## src/rtl/instruction_fetch_controller.sv

```systemverilog
// Instruction fetch sequencer for a 256x8 instruction memory read on the clock negedge.
// Optional macro HALT_DETECT_EN enables stopping when HALT_OPCODE is fetched.
module instruction_fetch_controller #(
    parameter logic [7:0] RESET_PC    = 8'h00,
    parameter logic [7:0] HALT_OPCODE = 8'h00
) (
    input  logic       clock,
    input  logic       reset_n,
    input  logic       start,
    output logic [7:0] endereco,
    input  logic [7:0] instrucao,
    output logic [7:0] instr_out,
    output logic [7:0] instr_pc,
    output logic       instr_valid,
    input  logic       instr_ready,
    input  logic       branch_taken,
    input  logic [7:0] branch_target,
    output logic       halted,
    output logic [1:0] state_dbg
);

    typedef enum logic [1:0] {
        IDLE = 2'b00,
        RUN  = 2'b01,
        HALT = 2'b10
    } state_t;

    state_t     state;
    state_t     state_nxt;
    logic [7:0] pc;
    logic       capture;
    logic       halt_hit;

    // Handshake: a word transfers at a posedge where instr_valid & instr_ready;
    // instr_valid never drops without a transfer except on branch or reset.
    assign capture   = (state == RUN) && (!instr_valid || instr_ready) && !branch_taken;
    assign endereco  = pc;
    assign state_dbg = state;

`ifdef HALT_DETECT_EN
    assign halt_hit = capture && (instrucao == HALT_OPCODE);
    assign halted   = (state == HALT);
`else
    wire unused_halt_opcode = ^HALT_OPCODE;
    assign halt_hit = 1'b0;
    assign halted   = 1'b0;
`endif

    always_ff @(posedge clock or negedge reset_n) begin
        if (!reset_n) state <= IDLE;
        else          state <= state_nxt;
    end

    always_comb begin
        state_nxt = state;
        case (state)
            IDLE:    if (!branch_taken && start) state_nxt = RUN;
            RUN:     if (halt_hit) state_nxt = HALT;
            HALT:    if (start && !instr_valid) state_nxt = RUN;
            default: state_nxt = IDLE;
        endcase
    end

    always_ff @(posedge clock or negedge reset_n) begin
        if (!reset_n) begin
            pc          <= RESET_PC;
            instr_out   <= 8'h00;
            instr_pc    <= 8'h00;
            instr_valid <= 1'b0;
        end else begin
            case (state)
                IDLE: begin
                    if (branch_taken) pc <= branch_target;
                end
                RUN: begin
                    // A branch discards the held word even if it is being accepted now.
                    if (branch_taken) begin
                        pc          <= branch_target;
                        instr_valid <= 1'b0;
                    end else if (capture) begin
                        instr_out   <= instrucao;
                        instr_pc    <= pc;
                        instr_valid <= 1'b1;
                        pc          <= pc + 8'd1;
                    end
                end
                HALT: begin
                    if (instr_valid && instr_ready) instr_valid <= 1'b0;
                end
                default: ;
            endcase
        end
    end

endmodule

```

## config.mk

```make
export PLATFORM = asap7
export DESIGN_NAME = instruction_fetch_controller
export DESIGN_NICKNAME = d
export VERILOG_FILES = /design/src/rtl/instruction_fetch_controller.sv
export SDC_FILE = /design/constraint.sdc
export NUM_CORES = 1
export LEC_CHECK = 0
export BUFFER_PORTS_ARGS = -buffer_cell BUFx2_ASAP7_75t_R
export CORE_MARGIN = 1
export CORE_UTILIZATION = 30
export CORNER = BC
export CTS_CLUSTER_SIZE = 10
export DETAILED_ROUTE_END_ITERATION = 8
export PLACE_DENSITY = 0.56
export SETUP_SLACK_MARGIN = 15.0
export SLEW_MARGIN = 5
export SYNTH_ARGS = -nofsm -noshare
export SYNTH_HDL_FRONTEND = slang
export SYNTH_SLANG_ARGS = --single-unit
```

## constraint.sdc

```tcl
# times in ps, capacitances in fF
create_clock -name clock -period 330 [get_ports clock]
set_input_delay 33 -clock clock [delete_from_list [all_inputs] [get_ports clock]]
set_output_delay 33 -clock clock [all_outputs]
set_load 1 [all_outputs]
```

## asap7_excerpts/config.mk

```make
# From asap7/config.mk (excerpt)
# The design's config.mk overrides what is set with ?=.
export DONT_USE_CELLS          = *x1p*_ASAP7* *xp*_ASAP7*
export DONT_USE_CELLS          += SDF* ICG*
export IO_PLACER_H             ?= M4
export IO_PLACER_V             ?= M5
export MIN_ROUTING_LAYER       ?= M2
export MIN_CLK_ROUTING_LAYER   ?= M4
export MAX_ROUTING_LAYER       ?= M7
```

## asap7_excerpts/tech.lef

```lef
# From asap7/lef/asap7_tech_1x_201209.lef (excerpt)
LAYER M2
  TYPE ROUTING ;
  DIRECTION HORIZONTAL ;
  WIDTH 0.018 ;
  PITCH 0.045 0.036 ;
END M2
LAYER M3
  TYPE ROUTING ;
  DIRECTION VERTICAL ;
  PITCH 0.036 ;
  WIDTH 0.018 ;
END M3
LAYER M4
  TYPE ROUTING ;
  DIRECTION HORIZONTAL ;
  PITCH 0.048 ;
  WIDTH 0.024 ;
END M4
LAYER M5
  TYPE ROUTING ;
  DIRECTION VERTICAL ;
  PITCH 0.048 ;
  WIDTH 0.024 ;
END M5
LAYER M6
  TYPE ROUTING ;
  DIRECTION HORIZONTAL ;
  PITCH 0.064 ;
  WIDTH 0.032 ;
END M6
LAYER M7
  TYPE ROUTING ;
  DIRECTION VERTICAL ;
  PITCH 0.064 ;
  WIDTH 0.032 ;
  TYPE ROUTING ;
  DIRECTION VERTICAL ;
END M7
# From asap7/lef/asap7sc7p5t_28_R_1x_220121a.lef (excerpt)
SITE asap7sc7p5t
  CLASS CORE ;
  SIZE 0.054 BY 0.270 ;
END asap7sc7p5t
```

## asap7_excerpts/setRC.tcl

```tcl
# From asap7/setRC.tcl (excerpt)
# Resistance in kohm and capacitance in fF, per um of wire. Final timing uses extracted values instead.
set_layer_rc -layer M2 -resistance 4.62311E-02 -capacitance 1.84542E-01
set_layer_rc -layer M3 -resistance 3.63251E-02 -capacitance 1.53955E-01
set_layer_rc -layer M4 -resistance 2.03083E-02 -capacitance 1.89434E-01
set_layer_rc -layer M5 -resistance 1.93005E-02 -capacitance 1.71593E-01
set_layer_rc -layer M6 -resistance 1.18619E-02 -capacitance 1.76146E-01
set_layer_rc -layer M7 -resistance 1.25311E-02 -capacitance 1.47030E-01
set_wire_rc -signal -resistance 3.23151E-02 -capacitance 1.73323E-01
set_wire_rc -clock -resistance 5.13971E-02 -capacitance 1.44549E-01
```

## asap7_excerpts/cells.lib

```liberty
/* Parts of the Liberty data used for synthesis and timing (excerpt, values as in the source).
   Cells: for some kinds of gate, the type with the most instances after synthesis of the first run.
   Some cells of the worst setup path after synthesis of the first run are included. Some of that
   path's arcs have their delay table, with only the index points near the path's slews and loads.
   Units and nominal conditions, the same in each file, are given once. Other cells, attributes and
   tables are omitted. */
/* asap7/lib/NLDM/asap7sc7p5t_AO_RVT_FF_nldm_211120.lib.gz */
library (asap7sc7p5t_AO_RVT_FF_nldm_211120) {
  delay_model : table_lookup;
  capacitive_load_unit (1,ff);
  leakage_power_unit : "1pW";
  time_unit : "1ps";
  voltage_unit : "1V";
  nom_temperature : 0;
  nom_voltage : 0.77;
  operating_conditions (PVT_0P77V_0C) {
    process : 1;
    temperature : 0;
    voltage : 0.77;
  }
  cell (AO21x1_ASAP7_75t_R) {
    area : 0.08748;
    leakage_power () {
      value : 82.0151;
    }
    pin (Y) {
      direction : output;
      function : "(A1 * A2) + (B)";
      max_capacitance : 46.08;
    }
    pin (A1) {
      direction : input;
      capacitance : 0.620008;
    }
    pin (A2) {
      direction : input;
      capacitance : 0.634173;
    }
    pin (B) {
      direction : input;
      capacitance : 0.634463;
    }
  }
}
/* asap7/lib/NLDM/asap7sc7p5t_INVBUF_RVT_FF_nldm_220122.lib.gz */
library (asap7sc7p5t_INVBUF_RVT_FF_nldm_211120) {
  cell (INVx1_ASAP7_75t_R) {
    area : 0.04374;
    leakage_power () {
      value : 32.6162;
    }
    pin (Y) {
      direction : output;
      function : "!A";
      max_capacitance : 46.08;
    }
    pin (A) {
      direction : input;
      capacitance : 0.683716;
    }
  }
}
/* asap7/lib/NLDM/asap7sc7p5t_OA_RVT_FF_nldm_211120.lib.gz */
library (asap7sc7p5t_OA_RVT_FF_nldm_211120) {
  lu_table_template (delay_template_7x7_x1) {
    variable_1 : input_net_transition;
    variable_2 : total_output_net_capacitance;
  }
  cell (OA21x2_ASAP7_75t_R) {
    area : 0.10206;
    pin (Y) {
      direction : output;
      function : "(A1 * B) + (A2 * B)";
      max_capacitance : 92.16;
      timing () {
        related_pin : "A2";
        timing_sense : positive_unate;
        timing_type : combinational;
        cell_rise (delay_template_7x7_x1) {
          index_1 ("10, 20, 40");
          index_2 ("1.44, 2.88");
          values ( \
            "16.5926, 19.1316", \
            "19.3188, 21.8512", \
            "23.0486, 25.6471" \
          );
        }
      }
    }
    pin (A1) {
      direction : input;
      capacitance : 0.618357;
    }
    pin (A2) {
      direction : input;
      capacitance : 0.64849;
    }
    pin (B) {
      direction : input;
      capacitance : 0.636321;
    }
  }
}
/* asap7/lib/NLDM/asap7sc7p5t_SIMPLE_RVT_FF_nldm_211120.lib.gz */
library (asap7sc7p5t_SIMPLE_RVT_FF_nldm_250407) {
  lu_table_template (delay_template_7x7) {
    variable_1 : input_net_transition;
    variable_2 : total_output_net_capacitance;
  }
  cell (OR4x1_ASAP7_75t_R) {
    area : 0.10206;
    pin (Y) {
      direction : output;
      function : "(A) + (B) + (C) + (D)";
      max_capacitance : 46.08;
      timing () {
        related_pin : "D";
        timing_sense : positive_unate;
        timing_type : combinational;
        cell_fall (delay_template_7x7) {
          index_1 ("10, 20");
          index_2 ("1.44, 2.88");
          values ( \
            "29.148, 33.85", \
            "30.6621, 35.3639" \
          );
        }
      }
    }
    pin (A) {
      direction : input;
      capacitance : 0.65693;
    }
    pin (B) {
      direction : input;
      capacitance : 0.613645;
    }
    pin (C) {
      direction : input;
      capacitance : 0.612334;
    }
    pin (D) {
      direction : input;
      capacitance : 0.630443;
    }
  }
  cell (XNOR2x1_ASAP7_75t_R) {
    area : 0.17496;
    pin (Y) {
      direction : output;
      function : "(A * B) + (!A * !B)";
      max_capacitance : 46.08;
      timing () {
        related_pin : "B";
        timing_sense : non_unate;
        timing_type : combinational;
        cell_rise (delay_template_7x7) {
          index_1 ("10, 20");
          index_2 ("0.72, 1.44");
          values ( \
            "8.69749, 10.626", \
            "10.4827, 12.7339" \
          );
        }
      }
    }
    pin (A) {
      direction : input;
      capacitance : 1.68122;
    }
    pin (B) {
      direction : input;
      capacitance : 1.69924;
    }
  }
}
/* asap7/lib/NLDM/asap7sc7p5t_SEQ_RVT_FF_nldm_220123.lib */
library (asap7sc7p5t_SEQ_RVT_FF_nldm_220123) {
  lu_table_template (delay_template_7x7) {
    variable_1 : input_net_transition;
    variable_2 : total_output_net_capacitance;
  }
  cell (DFFASRHQNx1_ASAP7_75t_R) {
    area : 0.37908;
    leakage_power () {
      value : 190.671;
    }
    pin (QN) {
      direction : output;
      function : "IQN";
      max_capacitance : 46.08;
      timing () {
        related_pin : "CLK";
        timing_sense : non_unate;
        timing_type : rising_edge;
        cell_fall (delay_template_7x7) {
          index_1 ("5, 10");
          index_2 ("2.88, 5.76, 11.52");
          values ( \
            "46.7566, 56.3899, 71.9257", \
            "48.2945, 57.9249, 73.4601" \
          );
        }
      }
    }
    pin (CLK) {
      direction : input;
      capacitance : 0.503152;
    }
    pin (D) {
      direction : input;
      capacitance : 0.623429;
    }
    pin (RESETN) {
      direction : input;
      capacitance : 0.802909;
    }
    pin (SETN) {
      direction : input;
      capacitance : 1.16446;
    }
    ff (IQN,IQNN) {
      clear : "!SETN";
      clocked_on : "CLK";
      next_state : "!D";
      preset : "!RESETN";
    }
  }
}
```

Yosys cells after proc, flatten, opt, wreduce, memory -nomap -nowiden
Cells that the tools add are included.
{"block": "totals", "wordCells": 41, "out_inout_bits": 28, "inputBits": 21, "register_bits": 27}
{"block": "classes", "n_eq_ne": 7, "n_mux": 11, "reduce_logical": 15, "bitwise": 2, "add_sub_neg": 1}
{"op": "two-way mux 8 bit", "n": 3}
{"op": "case mux 8 bit (2 select lines)", "n": 1}
{"op": "AND reduction 3 bit", "n": 4}
{"op": "adder 8 x 1 -> 8 bit (second input constant)", "n": 1}
{"op": "inequality test 2 bit (second input constant)", "n": 4}
{"op": "case mux 2 bit (3 select lines)", "n": 1}
{"op": "logical AND 1 bit", "n": 5}
{"op": "two-way mux 2 bit", "n": 2}
{"op": "nonzero test 2 bit", "n": 2}
{"op": "two-way mux 1 bit", "n": 3}
{"op": "inequality test 3 bit (second input constant)", "n": 1}
{"op": "equality test 2 x 1 -> 1 bit (second input constant)", "n": 1}
{"op": "equality test 2 bit (second input constant)", "n": 1}
{"op": "zero test 1 bit", "n": 2}
{"op": "zero test 2 bit", "n": 1}
{"op": "NOT 1 bit", "n": 2}
{"op": "case mux 1 bit (2 select lines)", "n": 1}
{"op": "logical OR 1 bit", "n": 1}

Longest topological paths before layout
Gate-level depths: netlist of the first run.
{"block": "depth", "word_depth": 7, "depth_mapped": 6, "ltp_nobuf": 4}

Least setup slack after synthesis of the first run
Ideal clock, no wire load.
{"block": "synth_timing", "path_type": "register -> register", "start": "reg pc[0] (netlist: endereco[0])", "end": "reg pc[6] (netlist: endereco[6])", "setup_ps": 14.6, "n_path_buf": 0, "t_required_ps": 315.4, "path_stages_with_launch": 5, "synth_period_minus_slack_ps": 166.8, "arrival_time_ps": 152.2, "slack_ps": 163.2, "cell_sequence": "DFFASRHQNx1 -> OR5x2 -> OR4x1 -> XNOR2x1 -> OA21x2"}
{"block": "synth_between", "elab_chain_len": 4}
{"element": "start: declaration", "line_no": "30", "rtl": "logic [7:0] pc;"}
{"element": "start signal: assignment", "line_no": "73", "rtl": "if (branch_taken) pc <= branch_target;"}
{"element": "start signal: assignment", "line_no": "78", "rtl": "pc <= branch_target;"}
{"element": "start signal: assignment", "line_no": "84", "rtl": "pc <= pc + 8'd1;"}
{"element": "adder 8 x 1 -> 8 bit", "line_no": "84"}
{"element": "two-way mux 8 bit", "line_no": "80", "rtl": "end else if (capture) begin"}
{"element": "two-way mux 8 bit", "line_no": "77", "rtl": "if (branch_taken) begin"}
{"element": "case mux 8 bit (2 select lines)", "line_no": "71", "rtl": "case (state)"}
Every way passes these cells. The select of a mux whose other input is x is not followed.
A chain may end at the register's enable or synchronous reset.

Worst setup path in the final report of the first run
{"block": "layout_timing", "start": "reg state[0] (netlist: state_dbg[0])", "end": "reg pc[4] (netlist: endereco[4])"}
{"block": "layout_between", "elab_chain_len": 5, "elab_cells_between_ends": 9, "cone_classes": "eq/ne (3); mux (1); reduce/logical (5)"}
{"element": "start: declaration", "line_no": "28", "rtl": "state_t state;"}
{"element": "start signal: assignment", "line_no": "51", "rtl": "else state <= state_nxt;"}
{"element": "equality test 2 x 1 -> 1 bit", "line_no": "36, 71"}
{"element": "logical AND 1 bit (2 in series)", "line_no": "36", "rtl": "assign capture = (state == RUN) && (!instr_valid || instr_ready) && !branch_taken;"}
{"element": "inequality test 3 bit (no line)"}
{"element": "AND reduction 3 bit (no line)"}
Parallel ways exist; a longest one is shown, timed or not.

Cells and area after synthesis of the first run, for the excerpt's cell types
{"cell": "INVx1", "n": 27, "total_area_um2": 1.181}
{"cell": "DFFASRHQNx1", "n": 26, "total_area_um2": 9.856}
{"cell": "AO21x1", "n": 15, "total_area_um2": 1.312}
{"cell": "OA21x2", "n": 14, "total_area_um2": 1.429}
{"cell": "OR4x1", "n": 2, "total_area_um2": 0.204}
{"cell": "XNOR2x1", "n": 1, "total_area_um2": 0.175}
{"cell": "types not in the excerpt (19)", "n": 55, "total_area_um2": 5.351}
{"cell": "all cells", "n": 140, "total_area_um2": 19.508}

Cell delays on the worst setup path before layout of the first run
Ideal clock, no wire load.
{"block": "synth_path_start", "path_type": "register -> register", "launch_clock_arrival_ps": 0.0}
{"cell": "DFFASRHQNx1", "pins": "CLK to QN", "edges": "rise to fall", "input_slew_ps": 0.0, "fanout": 7, "load_cap_fF": 4.48, "arc_delay_ps": 50.6, "out_arrival_ps": 50.6}
{"cell": "OR5x2", "pins": "A to Y", "edges": "fall to fall", "input_slew_ps": 34.4, "fanout": 5, "load_cap_fF": 3.57, "arc_delay_ps": 44.4, "out_arrival_ps": 95.0}
{"cell": "OR4x1", "pins": "D to Y", "edges": "fall to fall", "input_slew_ps": 19.9, "fanout": 1, "load_cap_fF": 1.70, "arc_delay_ps": 31.5, "out_arrival_ps": 126.5}
{"cell": "XNOR2x1", "pins": "B to Y", "edges": "fall to rise", "input_slew_ps": 15.1, "fanout": 1, "load_cap_fF": 0.65, "arc_delay_ps": 9.4, "out_arrival_ps": 135.9}
{"cell": "OA21x2", "pins": "A2 to Y", "edges": "rise to rise", "input_slew_ps": 14.0, "fanout": 1, "load_cap_fF": 0.62, "arc_delay_ps": 16.2, "out_arrival_ps": 152.2}
{"block": "synth_path_end", "arrival_time_ps": 152.2, "t_required_ps": 315.4, "slack_ps": 163.2}

==> summary.txt, run 1 <==
Detailed routing
  – 1st-pass router iterations: 2
  – M3 routed WL: about 180 um
  – Drt wl/cell: 1.504 um
  – Number of DRC markers in iteration 0: 36
  – Vias per cell: about 5.4
  – M4 wire length: ~31 um
  – Final WL: approximately 400 um
  – Post-route ant nets: 0
  – M2 wire length: between 150 and 200 um
  – DR vias: approximately 1400
  – Top Metal Used: M5
  – DRC errors left: 0

Floorplan
  – I/O Pins: about 50
  – Die H: just over 10 um
  – Die ar.: ~100 um2
  – Cell row count: 29
  – Die X: 10.06 um
  – Area of the core: ~63 um2
  – Initial core utilization: between 30% and 40%

Logic synthesis
  – Syn Std Cell Area: 19.51 um2
  – Count of different cell masters after synthesis: 25
  – Sequential fraction of the synthesis area: 50.52%
  – Syn Area/Cell: 0.1393 um2
  – Post-Syn Instances: 140
  – Synthesis-stage register bit count: 26
  – Ys Warns: 1

Placed design
  – Setup slack at placement: roughly 120 ps
  – IO buf count: 46
  – Post-DP HPWL: between 300 and 400 um
  – Gp weighted congestion: between 0.5 and 0.6

Run
  – Max Cap Viol: 0

STA
  – Final slew viol count: 0
  – Period utilization: between 60% and 70%
  – Post-route setup slack: 115.3 ps
  – Final setup violation count: 0
  – Sum Neg Setup Slack: 0 ps
  – Slew margin rel.: 70.11%
  – Slew @ Worst Pin: roughly 96 ps
  – Final critical-path required period: between 200 and 250 ps
  – F_max: 4657 MHz
  – Hold Vio Cnt, Final: 0
  – RSZ-0062 raised after global routing: no
  – Hold slack: around 2.4 ps
  – Final clock skew: between 3 and 4 ps

Critical path
  – Critical path type: reg2reg
  – Crit-path max FO: 17
  – CP arrival: ~240 ps
  – Worst Setup Start Kind: register
  – Worst EP required: 357 ps
  – Critical path capture point type: register

CTS
  – Root buf cell: BUFx2
  – Worst-Skew Late Latency: between 30 and 40 ps
  – H-tree levels: 1
  – Cts bufs inserted: 3
  – Clk sinks: 26
  – CTS resizes: 0
  – Post-CTS Hold Buffers: 0
  – Post-CTS setup buffers: 0
  – CTS tree: done
  – Max Root-Sink Buffers: 2
  – Clk pin slew, worst setup/hold paths: around 31 ps

Power
  – Max VDD drop: approximately 2.5 mV
  – PD cells: ~11000 nW/um2
  – Leakage power: about 0.011 uW

Min path
  – Hold Crit Class: in2async

Global routing
  – First-pass GRT wire length: 629 um
  – Largest net degree at the start of global routing: 27
  – Gr usage total: ~5%
  – Grt total ovfl: 0
  – Vias in the first global route: approximately 1400

Layout
  – Leading cell type in the layout, fill and taps excluded: BUFx2
  – Commonest cells after routing, fill and taps aside: BUFx2 (49), INVx1 (27), DFFASRHQNx1 (26), TIEHIx1 (26), AO21x1 (15)
  – Syn-to-layout area delta: 30.57%
  – Share of cells above drive strength 1: a little over a third
  – Nets: 230
  – Layout fillers: 368
  – ANT cells: 0

Run status
  – Run status: completed
## stage by stage
| step | std cells | power, uW | cell area (um2) | util (%) |
|---|---|---|---|---|
| 2_1_floorplan | 166 | 193.8 | 20.65 | - |
| 3_3_place_gp | 262 | 226.0 | 25.08 | 40.07 |
| 3_5_place_dp | 262 | 226.2 | 25.08 | 40.07 |
| 4_1_cts | 266 | 286.0 | 25.47 | 40.70 |
| 5_1_grt | 266 | 293.3 | 25.47 | 40.70 |
| 6_report | 266 | 282.6 | 25.47 | 40.70 |
## worst paths after layout
kind	from	end	slack (ps)	cells after the start
setup / recovery	state_dbg[0]$_DFFE_PN0P_	endereco[4]$_DFFE_PN0P_	115	4
hold / removal	reset_n	instr_pc[1]$_DFFE_PN0P_	2	1
setup reg to reg	state_dbg[0]$_DFFE_PN0P_	endereco[4]$_DFFE_PN0P_	115	4
hold reg to reg	endereco[3]$_DFFE_PN0P_	endereco[3]$_DFFE_PN0P_	47	1
max in group asynchronous	reset_n	instr_out[6]$_DFFE_PN0P_	306	1
min in group clock	branch_target[0]	endereco[0]$_DFFE_PN0P_	4	2
## synthesized netlist by cell type, drive strengths merged
cell,n,area [um2]
BUF,8,0.6124
NOR2,2,0.1750
OR3,11,1.006
INV,27,1.181
AND3,11,0.9623
XNOR2,1,0.1750
OR2,3,0.2624
TIEHI,1,0.04374
OAI21,1,0.1166
AOI21,3,0.3499
AND2,1,0.08748
OA21,14,1.429
OR5,1,0.1312
OAI22,2,0.2916
TIELO,1,0.04374
OR4,3,0.3208
NAND2,2,0.1750
AO22,3,0.3937
AO21,15,1.312
OA22,3,0.4374
DFFASRHQN,26,9.856
AOI22,1,0.1458
## layer usage
metal | vias up | global-route usage, %
M7 | - | 0
M6 | 0 | 0
M5 | 0 | 2.959
M2 | 769 | 10.69
M3 | 73 | 8.912
M1 | 570 | -
M4 | 35 | 1.582
## state kept, by name, indices dropped and copies added (netlist names)
| register | cells |
|---|---|
| endereco | 8 |
| instr_out | 8 |
| instr_pc | 8 |
| instr_valid | 1 |
| state_dbg | 1 |
## power breakdown
group / total, uW / internal, uW / switching (uW)
clock network: 60.6 / 26.1 / 34.5
registers: 132 / 122 / 9.81
logic: 89.8 / 46.2 / 43.6
## critical path: stages (launching register included)
cell and delay, ps:
DFFASRHQNx1 67, NOR2x1 53, AND2x2 41, OA22x2 24, OA22x2 16
## cell families (layout without fill, tap and decap cells)
group	after synthesis	count (layout)	synth area share [%]
xor gates and xnor gates	1	1	0.8969
and+or+nand+nor	34	34	15.99
buffers and inverters	35	77	9.193
AOI/OAI and AO/OA	42	42	22.94
DFF	26	26	50.52
other	2	28	0.4484
## layout make-up
class	instances	area (um2)	area share, %
flip-flops and latches	26	9.856	38.69
multi-input cells	77	7.771	30.51
repair buffers	46	3.353	13.17
well taps	58	1.691	6.640
tie cells	28	1.225	4.808
inverters	27	1.181	4.637
clock buffers	4	0.3937	1.546
No activity file was read; power rests on OpenSTA's default activity.
==> inputs of run 2 (changes only) <==
Settings changed: ABC_AREA set to 1, PLACE_DENSITY 0.56 to 0.57.
Clock period 330 ps to 170 ps, I/O delays scaled along.
==> run 2 against run 1 <==
  * Sequential share of layout area shrank 6.0 points
  * Global-route usage grew 0.24 points
  * Register-to-register slack lost 97 ps
  * Synthesized cell count grew 11%
  * Maximum frequency grew 41%
  * Setup slack lost 97 ps
  * Clock skew shrank 0.095 ps
  * Sequential power grew 98%
  * Sequential cell count is the same
  * Final cell count grew 22%
  * Combinational power grew to 3.1 times the previous value
  * Largest power group is now combinational logic
==> summary.txt, run 2 <==
Run status
  – Run status: completed

Layout
  – Layout Utilization: 45.01%
  – Share of cells above drive strength 1: between 40% and 50%
  – Commonest cells after routing, fill and taps aside: BUFx2 (70), INVx1 (26), DFFASRHQNx1 (26), TIEHIx1 (26), AO21x1 (21)
  – Leading cell type in the layout, fill and taps excluded: BUFx2
  – Nets: between 200 and 300
  – Syn-to-layout area delta: 45.91%
  – Fin cells: 324
  – Final Cell Area: 30.12 um2
  – ANT cells: 0

STA
  – F_max: ~6600 MHz
  – Slew @ Worst Pin: about 55 ps
  – Hold slack: 1.359 ps
  – Period utilization: 89.28%
  – Hold Vio Cnt, Final: 0
  – Final slew viol count: 0
  – Sum Neg Setup Slack: 0 ps
  – Slew margin rel.: ~83%
  – Final critical-path required period: between 150 and 200 ps
  – RSZ-0062 raised after global routing: yes
  – Final clock skew: 3.480 ps
  – Final setup violation count: 0

Logic synthesis
  – Most common cell in the netlist: INVx1
  – Count of different cell masters after synthesis: 22
  – Sequential fraction of the synthesis area: between 40% and 50%
  – Post-synth top area share: a little under half
  – Top post-synthesis cells by area: DFFASRHQNx1 (48%), AO21x1 (8.9%), NAND2x1 (6.8%)
  – Post-synth top area cell: DFFASRHQNx1
  – Top FF cell, synth: DFFASRHQNx1
  – Syn Area/Cell: approximately 0.13 um2
  – FFs w/ async S/R, synth: 100.0%
  – Post-synth top cells: INVx1 (30), DFFASRHQNx1 (26), AO21x1 (21)
  – Post-Syn Instances: 155
  – Ys Warns: 1
  – Synthesis-stage register bit count: 26
  – Syn Std Cell Area: roughly 21 um2

CTS
  – Cts bufs inserted: 3
  – CTS tree: done
  – Clk pin slew, worst setup/hold paths: 34 ps
  – Root buf cell: BUFx2
  – Clk sinks: 26
  – Max Root-Sink Buffers: 2
  – Worst-Skew Late Latency: 38 ps
  – H-tree levels: 1

Floorplan
  – Cell row count: 30
  – Die H: ~10 um
  – Die X: between 10 and 15 um
  – I/O Pins: ~50
  – Initial core utilization: 30.85%
  – Area of the core: about 67 um2
  – Die ar.: around 110 um2

Power
  – Max VDD drop: 4.945 mV
  – Leakage power: ~0.014 uW
  – PD cells: 21310 nW/um2

Critical path
  – CP arrival: roughly 180 ps
  – Critical-path cell list: NOR2x1, NAND2x2, AND2x2, OA21x2, NOR2x2
  – Slowest CP cell: DFFASRHQNx1
  – Critical path capture point type: register
  – Critical path type: reg2reg
  – Worst path max stage delay: about 55 ps
  – Worst EP required: between 150 and 200 ps
  – Crit-path max FO: 5
  – Worst Setup Start Kind: register

Detailed routing
  – DR vias: 1658
  – Post-route ant nets: 0
  – DRC errors left: 0
  – Vias per cell: approximately 5.1
  – Final WL: 431 um
  – Drt wl/cell: 1.330 um
  – Number of DRC markers in iteration 0: 13
  – 1st-pass router iterations: 2

Placed design
  – Gp weighted congestion: 0.4903
  – IO buf count: 46
  – Cells after DPL: a little under 300
  – Post-DP HPWL: between 300 and 400 um
  – Placed inst area: roughly 27 um2

Global routing
  – Gr usage total: roughly 5.1%
  – Vias in the first global route: between 1500 and 2000
  – Largest net degree at the start of global routing: 25
  – First-pass GRT wire length: 713 um
  – Grt total ovfl: 0

Run
  – Max Cap Viol: 0

Min path
  – Hold Crit Class: in2reg
==> run 2: routing by layer <==
layer	vias up	routed length (um)	share of wire, %	GRT usage [%]
M5	0	25	5.8	2.531
M7	-	0	0	0
M2	872	170	39	11.37
M1	667	-	-	-
M6	0	0	0	0
M4	29	36	8.4	2.021
M3	90	199	46	9.369
==> run 2: area by class of cell <==
class	count	area [um2]
inverters	32	1.531
clock buffers	3	0.2187
repair buffers	86	6.692
tie cells	28	1.225
well taps	60	1.750
fillers	387	36.80
flip-flops and latches	26	9.856
clock inverters	1	0.07290
multi-input cells	88	8.777
==> run 2: through the flow <==
stage	power (uW)	setup slack (ps)
after floorplan	431.4	9.992
after global placement	520.1	19.67
after detailed placement	520.8	18.25
after CTS	638.4	15.49
after global routing	667.0	12.91
final	641.8	18.22
==> run 2: final timing paths <==
kind                                          from                  endpoint  slack [ps]  depth (start not counted)
setup reg to reg           endereco[1]$_DFFE_PN0P_   endereco[3]$_DFFE_PN0P_          18                          5
hold / removal                    branch_target[6]   endereco[6]$_DFFE_PN0P_           1                          4
setup / recovery           endereco[1]$_DFFE_PN0P_   endereco[3]$_DFFE_PN0P_          18                          5
hold reg to reg            instr_pc[3]$_DFFE_PN0P_   instr_pc[3]$_DFFE_PN0P_          48                          2
max in group asynchronous                  reset_n  instr_out[5]$_DFFE_PN0P_         108                          5
min in group asynchronous                  reset_n   instr_pc[6]$_DFFE_PN0P_           9                          4
==> run 2: report_power, final <==
group | internal, uW | total, uW | switching (uW)
Sequential | 243 | 261 | 17.9
Clock | 27.9 | 102 | 74.1
Combinational | 133 | 279 | 146
==> run 2: logic make-up (layout without fill, tap and decap cells) <==
logic type	count (synthesis)	count (layout)	share of synthesized area (%)
other cells	2	28	0.4237
simple gates	46	46	21.26
flops	26	26	47.74
buf+inv	39	122	9.605
compound gates	42	42	20.97
==> run 2: what timing repair did <==
action | CTS | global route
endpoints found under the hold margin | 41 | 1
pin swaps | 1 | 0
setup buffers | 4 | 5
gates resized for setup | 1 | 4
hold buffers | 20 | 1
setup endpoints to repair | 13 | 17
==> run 2: critical path: cells and delay by family, from the launching register on <==
family	cells	cell delay, ps
AND/OR/NAND/NOR	4	65
flip-flops	1	55
AO/OA/AOI/OAI	1	18
==> inputs of run 3 (changes only) <==
Settings changed: ABC_AREA 1 to not set, CORE_UTILIZATION 30 to 46, PLACE_DENSITY 0.57 to 0.8.
==> run 3 against run 2 <==
  * The run now ends with negative hold slack unresolved
  * Design area shrank 7.8%
  * Wire length shrank 2.8%
  * First-iteration DRC count grew 120%
  * Maximum frequency shrank 5.1%
  * Total power shrank 15%
  * Non-clock buffer count shrank 10
  * Clock skew shrank 0.67 ps
  * Via count shrank 1.1%
  * Register-to-register slack lost 8 ps
==> summary.txt, run 3 (synthesized netlist as in run 1, its figures left out) <==
Floorplan
  – Die X: 8.512 um
  – Area of the core: a little over 40 um2
  – I/O Pins: a little under 50
  – Initial core utilization: 48.48%
  – Cell row count: 23
  – Die ar.: around 72 um2
  – Die H: around 8.5 um

CTS
  – Clk sinks: 26
  – CTS tree: done
  – Clk pin slew, worst setup/hold paths: 29 ps
  – Root buf cell: BUFx2
  – H-tree levels: 1
  – Cts bufs inserted: 3
  – Worst-Skew Late Latency: roughly 36 ps
  – Max Root-Sink Buffers: 2

Detailed routing
  – Drt wl/cell: 1.481 um
  – Number of DRC markers in iteration 0: 28
  – 1st-pass router iterations: 2
  – Post-route ant nets: 0
  – Final WL: between 400 and 500 um
  – Vias per cell: just under 6
  – DR vias: 1640
  – DRC errors left: 0

Critical path
  – R2R cell count: 4
  – Worst Setup Start Kind: register
  – Crit-path max FO: 5
  – CP arrival: between 150 and 200 ps
  – Worst EP required: around 200 ps
  – R2R setup slack: around 10 ps
  – Critical R2R Capture: endereco[6]$_DFFE_PN0P_
  – Critical path type: reg2reg
  – Critical path capture point type: register
  – R2r startpoint: endereco[4]$_DFFE_PN0P_

Run status
  – Violated checks: negative hold slack
  – Run status: complete, but fails checks

Global routing
  – First-pass GRT wire length: around 660 um
  – Gr usage total: slightly above 7%
  – Largest net degree at the start of global routing: 27
  – Vias in the first global route: around 1500
  – Grt total ovfl: 0

STA
  – Sum Neg Setup Slack: 0 ps
  – Slew @ Worst Pin: 86.72 ps
  – F_max: between 6000 and 7000 MHz
  – Period utilization: 94.07%
  – Final clock skew: ~2.8 ps
  – Hold Vio Cnt, Final: 3
  – Final slew viol count: 0
  – Final critical-path required period: approximately 160 ps
  – Final setup violation count: 0
  – Hold slack: -3.417 ps
  – RSZ-0062 raised after global routing: yes
  – Slew margin rel.: 72.90%

Placed design
  – IO buf count: 46
  – Post-DP HPWL: around 300 um
  – Gp weighted congestion: ~0.47

Layout
  – Nets: 260
  – Share of cells above drive strength 1: between 40% and 50%
  – Commonest cells after routing, fill and taps aside: BUFx2 (64), INVx1 (26), DFFASRHQNx1 (26), TIEHIx1 (26), AO21x1 (15)
  – Leading cell type in the layout, fill and taps excluded: BUFx2
  – Syn-to-layout area delta: 42.38%
  – ANT cells: 0

Power
  – Leakage power: 0.01361 uW
  – Tot Pwr: ~550 uW
  – Max VDD drop: between 6 and 7 mV
  – PD cells: slightly below 20000 nW/um2

Min path
  – Hold Crit Class: in2async

Run
  – Max Cap Viol: 0
run 3: area by class of cell:
class | instances | area, um2
tie | 28 | 1.225
tap | 46 | 1.341
clock buffer | 3 | 0.2187
inverter | 27 | 1.196
multi-input combinational | 77 | 7.946
sequential | 26 | 9.856
timing repair buffer | 76 | 5.992
fill | 227 | 12.47
run 3: routing by layer:
layer	GRT usage (%)	wire length, um
M2	14.99	140
M6	0	0
M5	3.188	32
M3	14.69	196
M4	2.799	50
M7	0	0
run 3: worst max-delay path: stages (launching register included):
cell and delay (ps):
DFFASRHQNx1 46, OR5x2 47, OR4x1 30, XNOR2x1 10, OA21x2 17
run 3: worst max-delay path by stage:
| stage | startpoint | endpoint |
|---|---|---|
| 3_5_place_dp | endereco[4]$_DFFE_PN0P_ | endereco[6]$_DFFE_PN0P_ |
| 5_1_grt | endereco[4]$_DFFE_PN0P_ | endereco[6]$_DFFE_PN0P_ |
| 4_1_cts | endereco[4]$_DFFE_PN0P_ | endereco[6]$_DFFE_PN0P_ |
| 3_3_place_gp | endereco[4]$_DFFE_PN0P_ | endereco[6]$_DFFE_PN0P_ |
| 2_1_floorplan | endereco[0]$_DFFE_PN0P_ | endereco[6]$_DFFE_PN0P_ |
| 6_report | endereco[4]$_DFFE_PN0P_ | endereco[6]$_DFFE_PN0P_ |
run 3: stage by stage:
step | cell area, um2 | util (%) | setup WS (ps) | hold slack (ps) | std cells
4_1_cts | 27.06 | 67.25 | 9.906 | -0.006484 | 276
3_5_place_dp | 25.63 | 63.70 | 10.02 | 31.24 | 259
2_1_floorplan | 20.70 | - | 3.343 | 0.09650 | 166
3_3_place_gp | 25.63 | 63.70 | 11.49 | 30.89 | 259
5_1_grt | 27.77 | 69.02 | 5.984 | -2.339 | 283
6_report | 27.77 | 69.02 | 10.07 | -3.417 | 283
run 3: power by group:
group / switching, uW / internal, uW / total (uW)
sequential: 13.5 / 238 / 251
clock: 62.9 / 24.3 / 87.2
combinational: 97.7 / 110 / 208
total: 174 / 372 / 546
run 3: repair_timing:
action                                  in CTS  in global routing
cloned                                       0                  1
endpoints found under the setup margin      14                  7
hold buffers                                13                  1
endpoints found under the hold margin       38                  2
pin swaps                                    3                  3
setup buffers                                1                  5
resized for setup                            4                  1
